<file path="src/rtl/fp_div_iter.sv">
// fp_div_iter: iterative IEEE-754 divider with a start/busy/valid handshake.
//   Restoring radix-2 mantissa division (one quotient bit per cycle), full
//   special-case decoding, subnormal flush-to-zero, exception flags.
//   Build option: define FP_DIV_RNE_EN for round-to-nearest-even; otherwise
//   the quotient is truncated (round toward zero). Latency and flags are the
//   same in both builds.
// Ports:
//   clk, rst    clock (rising edge), asynchronous active-high reset
//   start       request, sampled only while idle
//   a, b        dividend / divisor, {sign, exp[EXP_W], frac[MAN_W]}
//   busy        normal-path division in progress
//   valid       one-cycle pulse, result/flags updated in that cycle
//   result      quotient, held until the next valid
//   flags       {invalid, div_by_zero, overflow, underflow}, held with result
module fp_div_iter #(
    parameter int unsigned EXP_W = 8,
    parameter int unsigned MAN_W = 23
) (
    input  logic                   clk,
    input  logic                   rst,
    input  logic                   start,
    input  logic [EXP_W+MAN_W:0]   a,
    input  logic [EXP_W+MAN_W:0]   b,
    output logic                   busy,
    output logic                   valid,
    output logic [EXP_W+MAN_W:0]   result,
    output logic [3:0]             flags
);

    localparam int unsigned W         = 1 + EXP_W + MAN_W;
    localparam int unsigned EW        = EXP_W + 2;        // signed working exponent
    localparam int unsigned MW        = MAN_W + 1;        // mantissa with hidden bit
    localparam int unsigned RW        = MAN_W + 2;        // partial remainder
    localparam int unsigned QW        = MAN_W + 3;        // quotient bits
    localparam int unsigned CNT_W     = $clog2(MAN_W + 4);
    localparam int unsigned BIAS      = 2**(EXP_W-1) - 1;
    localparam int unsigned EXP_MAX   = 2**EXP_W - 1;
    localparam int unsigned ITER_LAST = MAN_W + 2;

    localparam logic [W-1:0] QNAN = {1'b0, {EXP_W{1'b1}}, 1'b1, {(MAN_W-1){1'b0}}};

`ifdef FP_DIV_RNE_EN
    localparam logic RNE = 1'b1;
`else
    localparam logic RNE = 1'b0;
`endif

    typedef enum logic [1:0] {IDLE, ITER, ROUND, DONE} state_t;

    state_t               state, state_nxt;
    logic [CNT_W-1:0]     cnt, cnt_nxt;
    logic [QW-1:0]        quot, quot_nxt;
    logic [RW-1:0]        rem, rem_nxt;
    logic [MW-1:0]        mb, mb_nxt;
    logic signed [EW-1:0] exp_r, exp_nxt;
    logic                 sign_r, sign_nxt;
    logic [W-1:0]         pend_res, pend_res_nxt;
    logic [3:0]           pend_flg, pend_flg_nxt;
    logic                 busy_nxt, valid_nxt;
    logic [W-1:0]         result_nxt;
    logic [3:0]           flags_nxt;

    // Operand decode; exponent 0 means zero (subnormals flushed)
    logic [EXP_W-1:0] ea_c, eb_c;
    logic [MAN_W-1:0] fa_c, fb_c;
    logic             a_zero_c, b_zero_c, a_inf_c, b_inf_c, a_nan_c, b_nan_c;
    logic             sign_c;

    assign ea_c     = a[MAN_W +: EXP_W];
    assign eb_c     = b[MAN_W +: EXP_W];
    assign fa_c     = a[MAN_W-1:0];
    assign fb_c     = b[MAN_W-1:0];
    assign a_zero_c = (ea_c == '0);
    assign b_zero_c = (eb_c == '0);
    assign a_inf_c  = (ea_c == {EXP_W{1'b1}}) && (fa_c == '0);
    assign b_inf_c  = (eb_c == {EXP_W{1'b1}}) && (fb_c == '0);
    assign a_nan_c  = (ea_c == {EXP_W{1'b1}}) && (fa_c != '0);
    assign b_nan_c  = (eb_c == {EXP_W{1'b1}}) && (fb_c != '0);
    assign sign_c   = a[W-1] ^ b[W-1];

    // Special-case resolution, order matters (NaN-producing cases first)
    logic         special_c;
    logic [W-1:0] spec_res_c;
    logic [3:0]   spec_flg_c;

    always_comb begin
        special_c  = 1'b1;
        spec_res_c = '0;
        spec_flg_c = '0;
        if (a_nan_c || b_nan_c || (a_zero_c && b_zero_c) || (a_inf_c && b_inf_c)) begin
            spec_res_c = QNAN;
            spec_flg_c = 4'b1000;
        end else if (b_zero_c && !a_inf_c) begin
            spec_res_c = {sign_c, {EXP_W{1'b1}}, {MAN_W{1'b0}}};
            spec_flg_c = 4'b0100;
        end else if (a_inf_c) begin
            spec_res_c = {sign_c, {EXP_W{1'b1}}, {MAN_W{1'b0}}};
        end else if (b_inf_c || a_zero_c) begin
            spec_res_c = {sign_c, {(W-1){1'b0}}};
        end else begin
            special_c = 1'b0;
        end
    end

    // Capture: the integer quotient bit is resolved here, ITER supplies the rest
    logic [MW-1:0]        ma_c, mb_c, r0_c;
    logic                 q0_c;
    logic signed [EW-1:0] e_c;

    assign ma_c = {1'b1, fa_c};
    assign mb_c = {1'b1, fb_c};
    assign q0_c = (ma_c >= mb_c);
    assign r0_c = q0_c ? (ma_c - mb_c) : ma_c;
    assign e_c  = EW'(ea_c) - EW'(eb_c) + EW'(BIAS);

    // One restoring step; remainder stays below 2*mb so RW bits suffice
    logic          ge_c;
    logic [RW-1:0] diff_c, sub_c;

    assign ge_c   = (rem >= {1'b0, mb});
    assign diff_c = rem - {1'b0, mb};
    assign sub_c  = ge_c ? diff_c : rem;

    // Normalise, round, range-check
    logic [MW-1:0]        mant_c;
    logic                 g_c, s_c, inc_c, carry_c;
    logic [MW:0]          sum_c;
    logic [MAN_W-1:0]     frac_c;
    logic signed [EW-1:0] e_n_c, e_r_c;
    logic [W-1:0]         rnd_res_c;
    logic [3:0]           rnd_flg_c;

    always_comb begin
        if (quot[QW-1]) begin
            mant_c = quot[QW-1:2];
            g_c    = quot[1];
            s_c    = quot[0] | (|rem);
            e_n_c  = exp_r;
        end else begin
            mant_c = quot[QW-2:1];
            g_c    = quot[0];
            s_c    = |rem;
            e_n_c  = exp_r - EW'(1);
        end
        inc_c   = RNE & g_c & (s_c | mant_c[0]);
        sum_c   = {1'b0, mant_c} + (MW+1)'(inc_c);
        carry_c = sum_c[MW];
        frac_c  = carry_c ? sum_c[MW-1:1] : sum_c[MAN_W-1:0];
        e_r_c   = e_n_c + EW'(carry_c);
        if (e_r_c >= $signed(EW'(EXP_MAX))) begin
            rnd_res_c = {sign_r, {EXP_W{1'b1}}, {MAN_W{1'b0}}};
            rnd_flg_c = 4'b0010;
        end else if (e_r_c <= $signed(EW'(0))) begin
            rnd_res_c = {sign_r, {(W-1){1'b0}}};
            rnd_flg_c = 4'b0001;
        end else begin
            rnd_res_c = {sign_r, e_r_c[EXP_W-1:0], frac_c};
            rnd_flg_c = 4'b0000;
        end
    end

    // FSM state register
    always_ff @(posedge clk or posedge rst) begin
        if (rst) state <= IDLE;
        else     state <= state_nxt;
    end

    // FSM next-state logic
    always_comb begin
        state_nxt = state;
        case (state)
            IDLE:    if (start) state_nxt = special_c ? DONE : ITER;
            ITER:    if (cnt == CNT_W'(ITER_LAST)) state_nxt = ROUND;
            ROUND:   state_nxt = DONE;
            DONE:    state_nxt = IDLE;
            default: state_nxt = IDLE;
        endcase
    end

    // FSM outputs and datapath next values
    always_comb begin
        busy_nxt     = busy;
        valid_nxt    = 1'b0;
        result_nxt   = result;
        flags_nxt    = flags;
        cnt_nxt      = cnt;
        quot_nxt     = quot;
        rem_nxt      = rem;
        mb_nxt       = mb;
        exp_nxt      = exp_r;
        sign_nxt     = sign_r;
        pend_res_nxt = pend_res;
        pend_flg_nxt = pend_flg;
        case (state)
            IDLE: begin
                busy_nxt = start && !special_c;
                if (start) begin
                    if (special_c) begin
                        pend_res_nxt = spec_res_c;
                        pend_flg_nxt = spec_flg_c;
                    end else begin
                        cnt_nxt  = CNT_W'(1);
                        quot_nxt = QW'(q0_c);
                        rem_nxt  = {r0_c, 1'b0};
                        mb_nxt   = mb_c;
                        exp_nxt  = e_c;
                        sign_nxt = sign_c;
                    end
                end
            end
            ITER: begin
                busy_nxt = 1'b1;
                cnt_nxt  = cnt + CNT_W'(1);
                quot_nxt = {quot[QW-2:0], ge_c};
                rem_nxt  = {sub_c[RW-2:0], 1'b0};
            end
            ROUND: begin
                busy_nxt     = 1'b1;
                pend_res_nxt = rnd_res_c;
                pend_flg_nxt = rnd_flg_c;
            end
            DONE: begin
                busy_nxt   = 1'b0;
                valid_nxt  = 1'b1;
                result_nxt = pend_res;
                flags_nxt  = pend_flg;
                cnt_nxt    = '0;
            end
            default: ;
        endcase
    end

    // Datapath and output registers
    always_ff @(posedge clk or posedge rst) begin
        if (rst) begin
            cnt      <= '0;
            quot     <= '0;
            rem      <= '0;
            mb       <= '0;
            exp_r    <= '0;
            sign_r   <= 1'b0;
            pend_res <= '0;
            pend_flg <= '0;
            busy     <= 1'b0;
            valid    <= 1'b0;
            result   <= '0;
            flags    <= '0;
        end else begin
            cnt      <= cnt_nxt;
            quot     <= quot_nxt;
            rem      <= rem_nxt;
            mb       <= mb_nxt;
            exp_r    <= exp_nxt;
            sign_r   <= sign_nxt;
            pend_res <= pend_res_nxt;
            pend_flg <= pend_flg_nxt;
            busy     <= busy_nxt;
            valid    <= valid_nxt;
            result   <= result_nxt;
            flags    <= flags_nxt;
        end
    end

endmodule

</file>
<file path="config.mk">
export PLATFORM = ihp-sg13g2
export DESIGN_NAME = fp_div_iter
export DESIGN_NICKNAME = d
export VERILOG_FILES = /design/src/rtl/fp_div_iter.sv
export SDC_FILE = /design/constraint.sdc
export NUM_CORES = 1
export LEC_CHECK = 0
export BUFFER_PORTS_ARGS = -buffer_cell sg13g2_buf_2
export CAP_MARGIN = 20
export CORE_ASPECT_RATIO = 0.5
export CORE_MARGIN = 17
export CORE_UTILIZATION = 30
export CTS_BUF_LIST = sg13g2_buf_16
export CTS_CLUSTER_SIZE = 4
export DETAILED_ROUTE_END_ITERATION = 10
export GPL_TIMING_DRIVEN = 0
export PLACE_DENSITY = 0.57
export SYNTH_ARGS = -nofsm -noshare
export SYNTH_HDL_FRONTEND = slang
export SYNTH_SLANG_ARGS = --single-unit
</file>
<file path="constraint.sdc">
create_clock -name clk -period 8 [get_ports clk]
set_input_delay 0.4 -clock clk [delete_from_list [all_inputs] [get_ports clk]]
set_output_delay 0.4 -clock clk [all_outputs]
set_load 0.02 [all_outputs]
</file>
==> flow_metrics.env, run 1 <==
export IMPL_status="finished, violations left"
export IMPL_violations="max-fanout violations"
export IMPL_area_growth_pct=18.2
export IMPL_syn_nets=1392
export IMPL_ant_nets=0
export IMPL_clk_latency_ns=0.31
export IMPL_drtPass1Iterations=5
export IMPL_n_tap_cell=0
export IMPL_htreeDepth=5
export IMPL_grtUsageTotal=0.0692
export IMPL_drt_iter0_drc=432
export IMPL_worstHoldPathType="flip-flop to flip-flop"
export IMPL_critPathCaptureType="flip-flop"
export IMPL_slew_viol_final=0
export IMPL_synth_area_leaders="dfrbpq_1, mux2_1, o21ai_1"
export IMPL_hold_violations=0
export IMPL_root_buffer="buf_16"
export IMPL_yosysTopAreaCellShare=0.416
export IMPL_placed_cell_area_sq_um=20800
export IMPL_syn_area_sq_um=19600
export IMPL_postCtsSetupRepairBufs=0
export IMPL_tns_ns=0
export IMPL_worst_slew_pin_slew_ns=0.558
export IMPL_port_buffers=82
export IMPL_ys_flop_type="dfrbpq_1"
export IMPL_cellPowerDensity_nw_per_um2=195
export IMPL_numCtsBuffers=49
export IMPL_maxCapViolCount=0
export IMPL_core_sq_um=64000
export IMPL_grt_pass1_wl_mm=68.4
export IMPL_diodes=0
export IMPL_cts_tree="built"
export IMPL_grt_max_degree=17
export IMPL_grt_remaining_overflow=0
export IMPL_cts_sinks=166
export IMPL_routedWlPerCell_um=29.5
export IMPL_synthCells=1325
export IMPL_synth_seq_cells=166
export IMPL_dp_hpwl_mm=36.3
export IMPL_fmax_mhz=383
export IMPL_critPathMaxFanout=8
export IMPL_setup_viol=0
export IMPL_grt_pass1_vias=9808
export IMPL_yosys_warnings=1
export IMPL_globalplace_congestion=0.474
export IMPL_die_w_um=395
export IMPL_initial_core_util=0.305
export IMPL_fp_dieH_um=215
export IMPL_clk_pin_slew_ns=0.02
export IMPL_layout_common_cells="dfrbpq_1, buf_1, o21ai_1"
export IMPL_clock_path_buffers=3
export IMPL_final_setup_skew_ns=0.0245
export IMPL_cp_start_kind="input port"
export IMPL_final_common_cell="dfrbpq_1"
export IMPL_viasPerCell=6.26
export IMPL_vias=9635
export IMPL_totalWireLength_mm=45.3
export IMPL_arrival_ns=2.77
export IMPL_relSlewSlack=0.777
export IMPL_final_net_count=1601
export IMPL_ys_seq_area_frac=0.416
export IMPL_drv_fanout=1
export IMPL_worstPathRequired_ns=8.16
export IMPL_cts_resized_gates=0
export IMPL_finalCritPeriodShare=0.326
export IMPL_io_pins=105
export IMPL_rsz0062_at_grt="no"
export IMPL_syn_area_per_cell_sq_um=14.8
export IMPL_antenna_found_initial=0
export IMPL_ys_types=33
export IMPL_design_area_sq_um=23100
export IMPL_power_leakage_nw=2690
export IMPL_die_area_sq_um=84700
export IMPL_layout_drive_gt1_share=0.101
export IMPL_critPathKind="input port to flip-flop"
export IMPL_postCtsHoldBufs=0
export IMPL_core_rowCount=47
export IMPL_min_period_ns=2.61
export IMPL_ir_drop_mv=4.25
export IMPL_route_detailed_drc=0
export IMPL_fillers=4125
export IMPL_yosys_area_top_type="dfrbpq_1"
critical path, cell delays in order:
cell     delay, ns
buf_2         0.07
buf_1         0.18
xnor2_1       0.13
nand4_1       0.18
nor4_1        0.22
nand3_1       0.14
a21oi_2       0.10
or4_1         0.11
buf_2         0.09
nand3_1       0.24
a21oi_2       0.21
buf_8         0.13
buf_1         0.17
a21oi_1       0.10
nor3_1        0.20
o21ai_1       0.10
logic make-up (layout without fill, tap and decap cells):
family                    count (synthesis)  in the layout  share of synthesized area
xor gates and xnor gates                 85             85                     0.0631
muxes                                    72             72                     0.0668
and+or+nand+nor                         473            473                      0.217
DFF                                     166            166                      0.416
AOI/OAI and AO/OA                       316            316                      0.164
buffers and inverters                   213            426                     0.0734
synthesized netlist by cell type (28+ instances only):
library cell / instances
inv_1: 108
nor2_1: 74
xnor2_1: 59
mux2_1: 72
nand2b_1: 62
a21oi_1: 74
nor3_1: 39
o21ai_1: 132
buf_1: 88
dfrbpq_1: 166
a22oi_1: 63
nor4_1: 28
nor2b_1: 56
nand2_1: 102
final timing paths:
path,start,end,slack (ns),cells past startpoint
max,a[17],rem[15],5.39,16
min,result[23],result[23],0.28,2
max reg2reg,mb[8],rem[13],5.59,14
min reg2reg,result[23],result[23],0.28,2
max in group asynchronous,rst,cnt[1],6.64,6
min in group asynchronous,rst,rem[9],0.57,3
routing by layer:
metal / track usage / wire length [um]
Metal5: 0 / 7
Metal4: 0.00137 / 1030
Metal3: 0.114 / 20100
Metal2: 0.167 / 24200
layout make-up:
cell class,instances,area (sq um),share of cell area
timing repair buffer,158,1300,0.0561
inverter,108,588,0.0254
buffer,105,847,0.0367
clock inverter,6,32.7,0.00141
multi-input combinational,946,9980,0.432
clock buffer,49,2220,0.0962
sequential,166,8130,0.352
state kept, by name, indices dropped and copies added (netlist names):
| signal | cells |
|---|---|
| pend_res | 32 |
| result | 32 |
| quot | 26 |
| mb | 24 |
| rem | 24 |
| exp_r | 10 |
| cnt | 5 |
| flags | 4 |
| pend_flg | 4 |
| state | 2 |
| busy | 1 |
| sign_r | 1 |
| valid | 1 |
per-stage QoR:
stage               cells  power, mW   util  setup slack (ns)  hold WS (ns)
floorplan            1325       2.80      -              4.57         0.262
global placement     1407       3.21  0.317              3.20         0.273
detailed placement   1483       3.27  0.325              5.11         0.277
CTS                  1538       4.50  0.361              5.41         0.268
global route         1538       4.74  0.361              5.22         0.219
finish               1538       4.50  0.361              5.39         0.279
power by group:
group	switching (mW)	internal, mW
combinational	0.967	0.680
clock	0.332	0.888
sequential	0.108	1.52
Note: power is estimated with default switching activity, not from simulation.
==> run 2, diff against run 1 <==
PLACE_DENSITY = 0.59   (was 0.57)
clock period = 2.15 ns   (was 8 ns; I/O delays follow)
==> run 2 against run 1 <==
  * The run still ends with max-fanout violations unresolved
  * Sequential share of layout area decreased by 0.66 points
  * Worst setup slack lost 5.3 ns
  * Register-to-register slack got worse by 5.5 ns
  * Count of clock-buffer cells in the layout did not move
  * Sequential power increased to 3.8 times the previous value
  * Global-route usage increased by 0.11 points
  * Via count increased by 2.5%
  * Critical path type is now flip-flop to flip-flop
  * Highest routed layer unchanged
==> flow_metrics.env, run 2 (same netlist as run 1, synthesis figures left out) <==
export IMPL_core_sq_um=64000
export IMPL_ant_nets=0
export IMPL_worstPathCellList="buf_2 > nor2b_2 > a221oi_1 > o21ai_1 > a21o_1 > a221oi_1 > buf_2 > o21ai_1 > or2_1 > buf_2 > a21oi_2 > o21ai_1 > xnor2_1 > a221oi_1"
export IMPL_fillers=4061
export IMPL_grt_remaining_overflow=0
export IMPL_area_growth_pct=20.7
export IMPL_root_buffer="buf_16"
export IMPL_drtPass1Iterations=4
export IMPL_antenna_found_initial=0
export IMPL_drt_iter0_drc=582
export IMPL_finalCritPeriodShare=0.959
export IMPL_cp_start_kind="flip-flop"
export IMPL_power_leakage_nw=2670
export IMPL_status="finished, violations left"
export IMPL_routedWlPerCell_um=29.9
export IMPL_relSlewSlack=0.801
export IMPL_fmax_mhz=485
export IMPL_critPathMaxFanout=7
export IMPL_grt_max_degree=17
export IMPL_min_period_ns=2.06
export IMPL_totalWireLength_mm=46.7
export IMPL_worst_slew_pin_slew_ns=0.499
export IMPL_setup_viol=0
export IMPL_io_pins=105
export IMPL_design_area_sq_um=23600
export IMPL_pre_cts_slack_ns=-0.493
export IMPL_rsz0062_at_grt="yes"
export IMPL_fin_cells=1564
export IMPL_reg_largest_list="pend_res (32), result (32), quot (26)"
export IMPL_finish_utilization=0.369
export IMPL_violations="max-fanout violations"
export IMPL_final_net_count=1627
export IMPL_placed_cell_area_sq_um=20900
export IMPL_arrival_ns=2.19
export IMPL_path_buf_inv=3
export IMPL_final_setup_skew_ns=0.0132
export IMPL_tns_ns=0
export IMPL_slew_viol_final=0
export IMPL_worstHoldPathType="input port to flip-flop"
export IMPL_grt_pass1_wl_mm=69.2
export IMPL_n_tap_cell=0
export IMPL_critPathCaptureType="flip-flop"
export IMPL_fp_dieH_um=215
export IMPL_clk_latency_ns=0.30
export IMPL_hold_violations=0
export IMPL_clock_path_buffers=3
export IMPL_ir_drop_mv=19.7
export IMPL_worst_path_max_delay_cell="o21ai_1"
export IMPL_diodes=0
export IMPL_vias=9874
export IMPL_die_w_um=395
export IMPL_numCtsBuffers=49
export IMPL_cp_top_family="compound AO/OA/AOI/OAI gates"
export IMPL_wl_metal3_mm=20.3
export IMPL_cp_slowest_stage_delay_ns=0.20
export IMPL_cts_sinks=166
export IMPL_port_buffers=82
export IMPL_clk_pin_slew_ns=0.02
export IMPL_die_area_sq_um=84700
export IMPL_core_rowCount=47
export IMPL_worstPathRequired_ns=2.28
export IMPL_grtUsageTotal=0.0703
export IMPL_cellPowerDensity_nw_per_um2=729
export IMPL_viasPerCell=6.31
export IMPL_route_detailed_drc=0
export IMPL_initial_core_util=0.305
export IMPL_wl_metal4_mm=1.09
export IMPL_grt_pass1_vias=9745
export IMPL_htreeDepth=5
export IMPL_placed_cells=1484
export IMPL_critPathKind="flip-flop to flip-flop"
export IMPL_final_common_cell="buf_1"
export IMPL_globalplace_congestion=0.473
export IMPL_dp_hpwl_mm=36.7
export IMPL_layout_common_cells="buf_1, dfrbpq_1, o21ai_1"
export IMPL_wl_metal2_mm=25.3
export IMPL_maxCapViolCount=0
export IMPL_cts_tree="built"
export IMPL_drv_fanout=1
export IMPL_fin_ws_ns=0.0884
export IMPL_layout_drive_gt1_share=0.134
run 2: path summary, 6_finish.rpt:
check	from	end	slack, ns	cells after the start
setup / recovery	mb[11]	rem[24]	0.09	14
hold / removal	b[3]	mb[3]	0.02	3
setup reg to reg	mb[11]	rem[24]	0.09	14
hold reg to reg	result[29]	result[29]	0.28	2
max in group asynchronous	rst	pend_res[26]	1.20	6
min in group asynchronous	rst	rem[9]	0.38	4
run 2: metal layers:
| layer | share of wire | global-route usage |
|---|---|---|
| Metal5 | 0.0010 | 0 |
| Metal3 | 0.43 | 0.114 |
| Metal2 | 0.54 | 0.174 |
| Metal4 | 0.023 | 0.000455 |
run 2: worst min-delay path, delay by kind of cell:
family | cells | cell delay, ns
AO/OA/AOI/OAI | 1 | 0.04
buffers and inverters | 1 | 0.08
AND/OR/NAND/NOR | 1 | 0.04
run 2: timing repair:
action / CTS / global route
pin swaps: 5 / 30
endpoints found under the setup margin: 29 / 40
hold buffers: 1 / 0
resized for setup: 11 / 48
setup buffers: 9 / 26
hold endpoints to repair: 1 / 0
run 2: area by class of cell:
class / count / area (sq um) / share of cell area
clock buffers: 49 / 2220 / 0.0942
multi-input cells: 946 / 10100 / 0.429
plain buffers: 94 / 778 / 0.0330
flip-flops and latches: 166 / 8150 / 0.345
repair buffers: 195 / 1690 / 0.0718
clock inverters: 6 / 32.7 / 0.00138
inverters: 108 / 591 / 0.0251
run 2: power breakdown:
group / switching, mW / internal [mW] / total, mW
logic: 3.67 / 2.81 / 6.48
registers: 0.508 / 5.68 / 6.19
clock network: 1.24 / 3.31 / 4.55
run 2: stage by stage:
step | total power, mW | hold slack (ns)
2_1_floorplan | 10.4 | 0.203
3_3_place_gp | 11.9 | 0.273
3_5_place_dp | 12.2 | 0.277
4_1_cts | 16.9 | 0.00655
5_1_grt | 18.1 | 0.0247
6_report | 17.2 | 0.0244
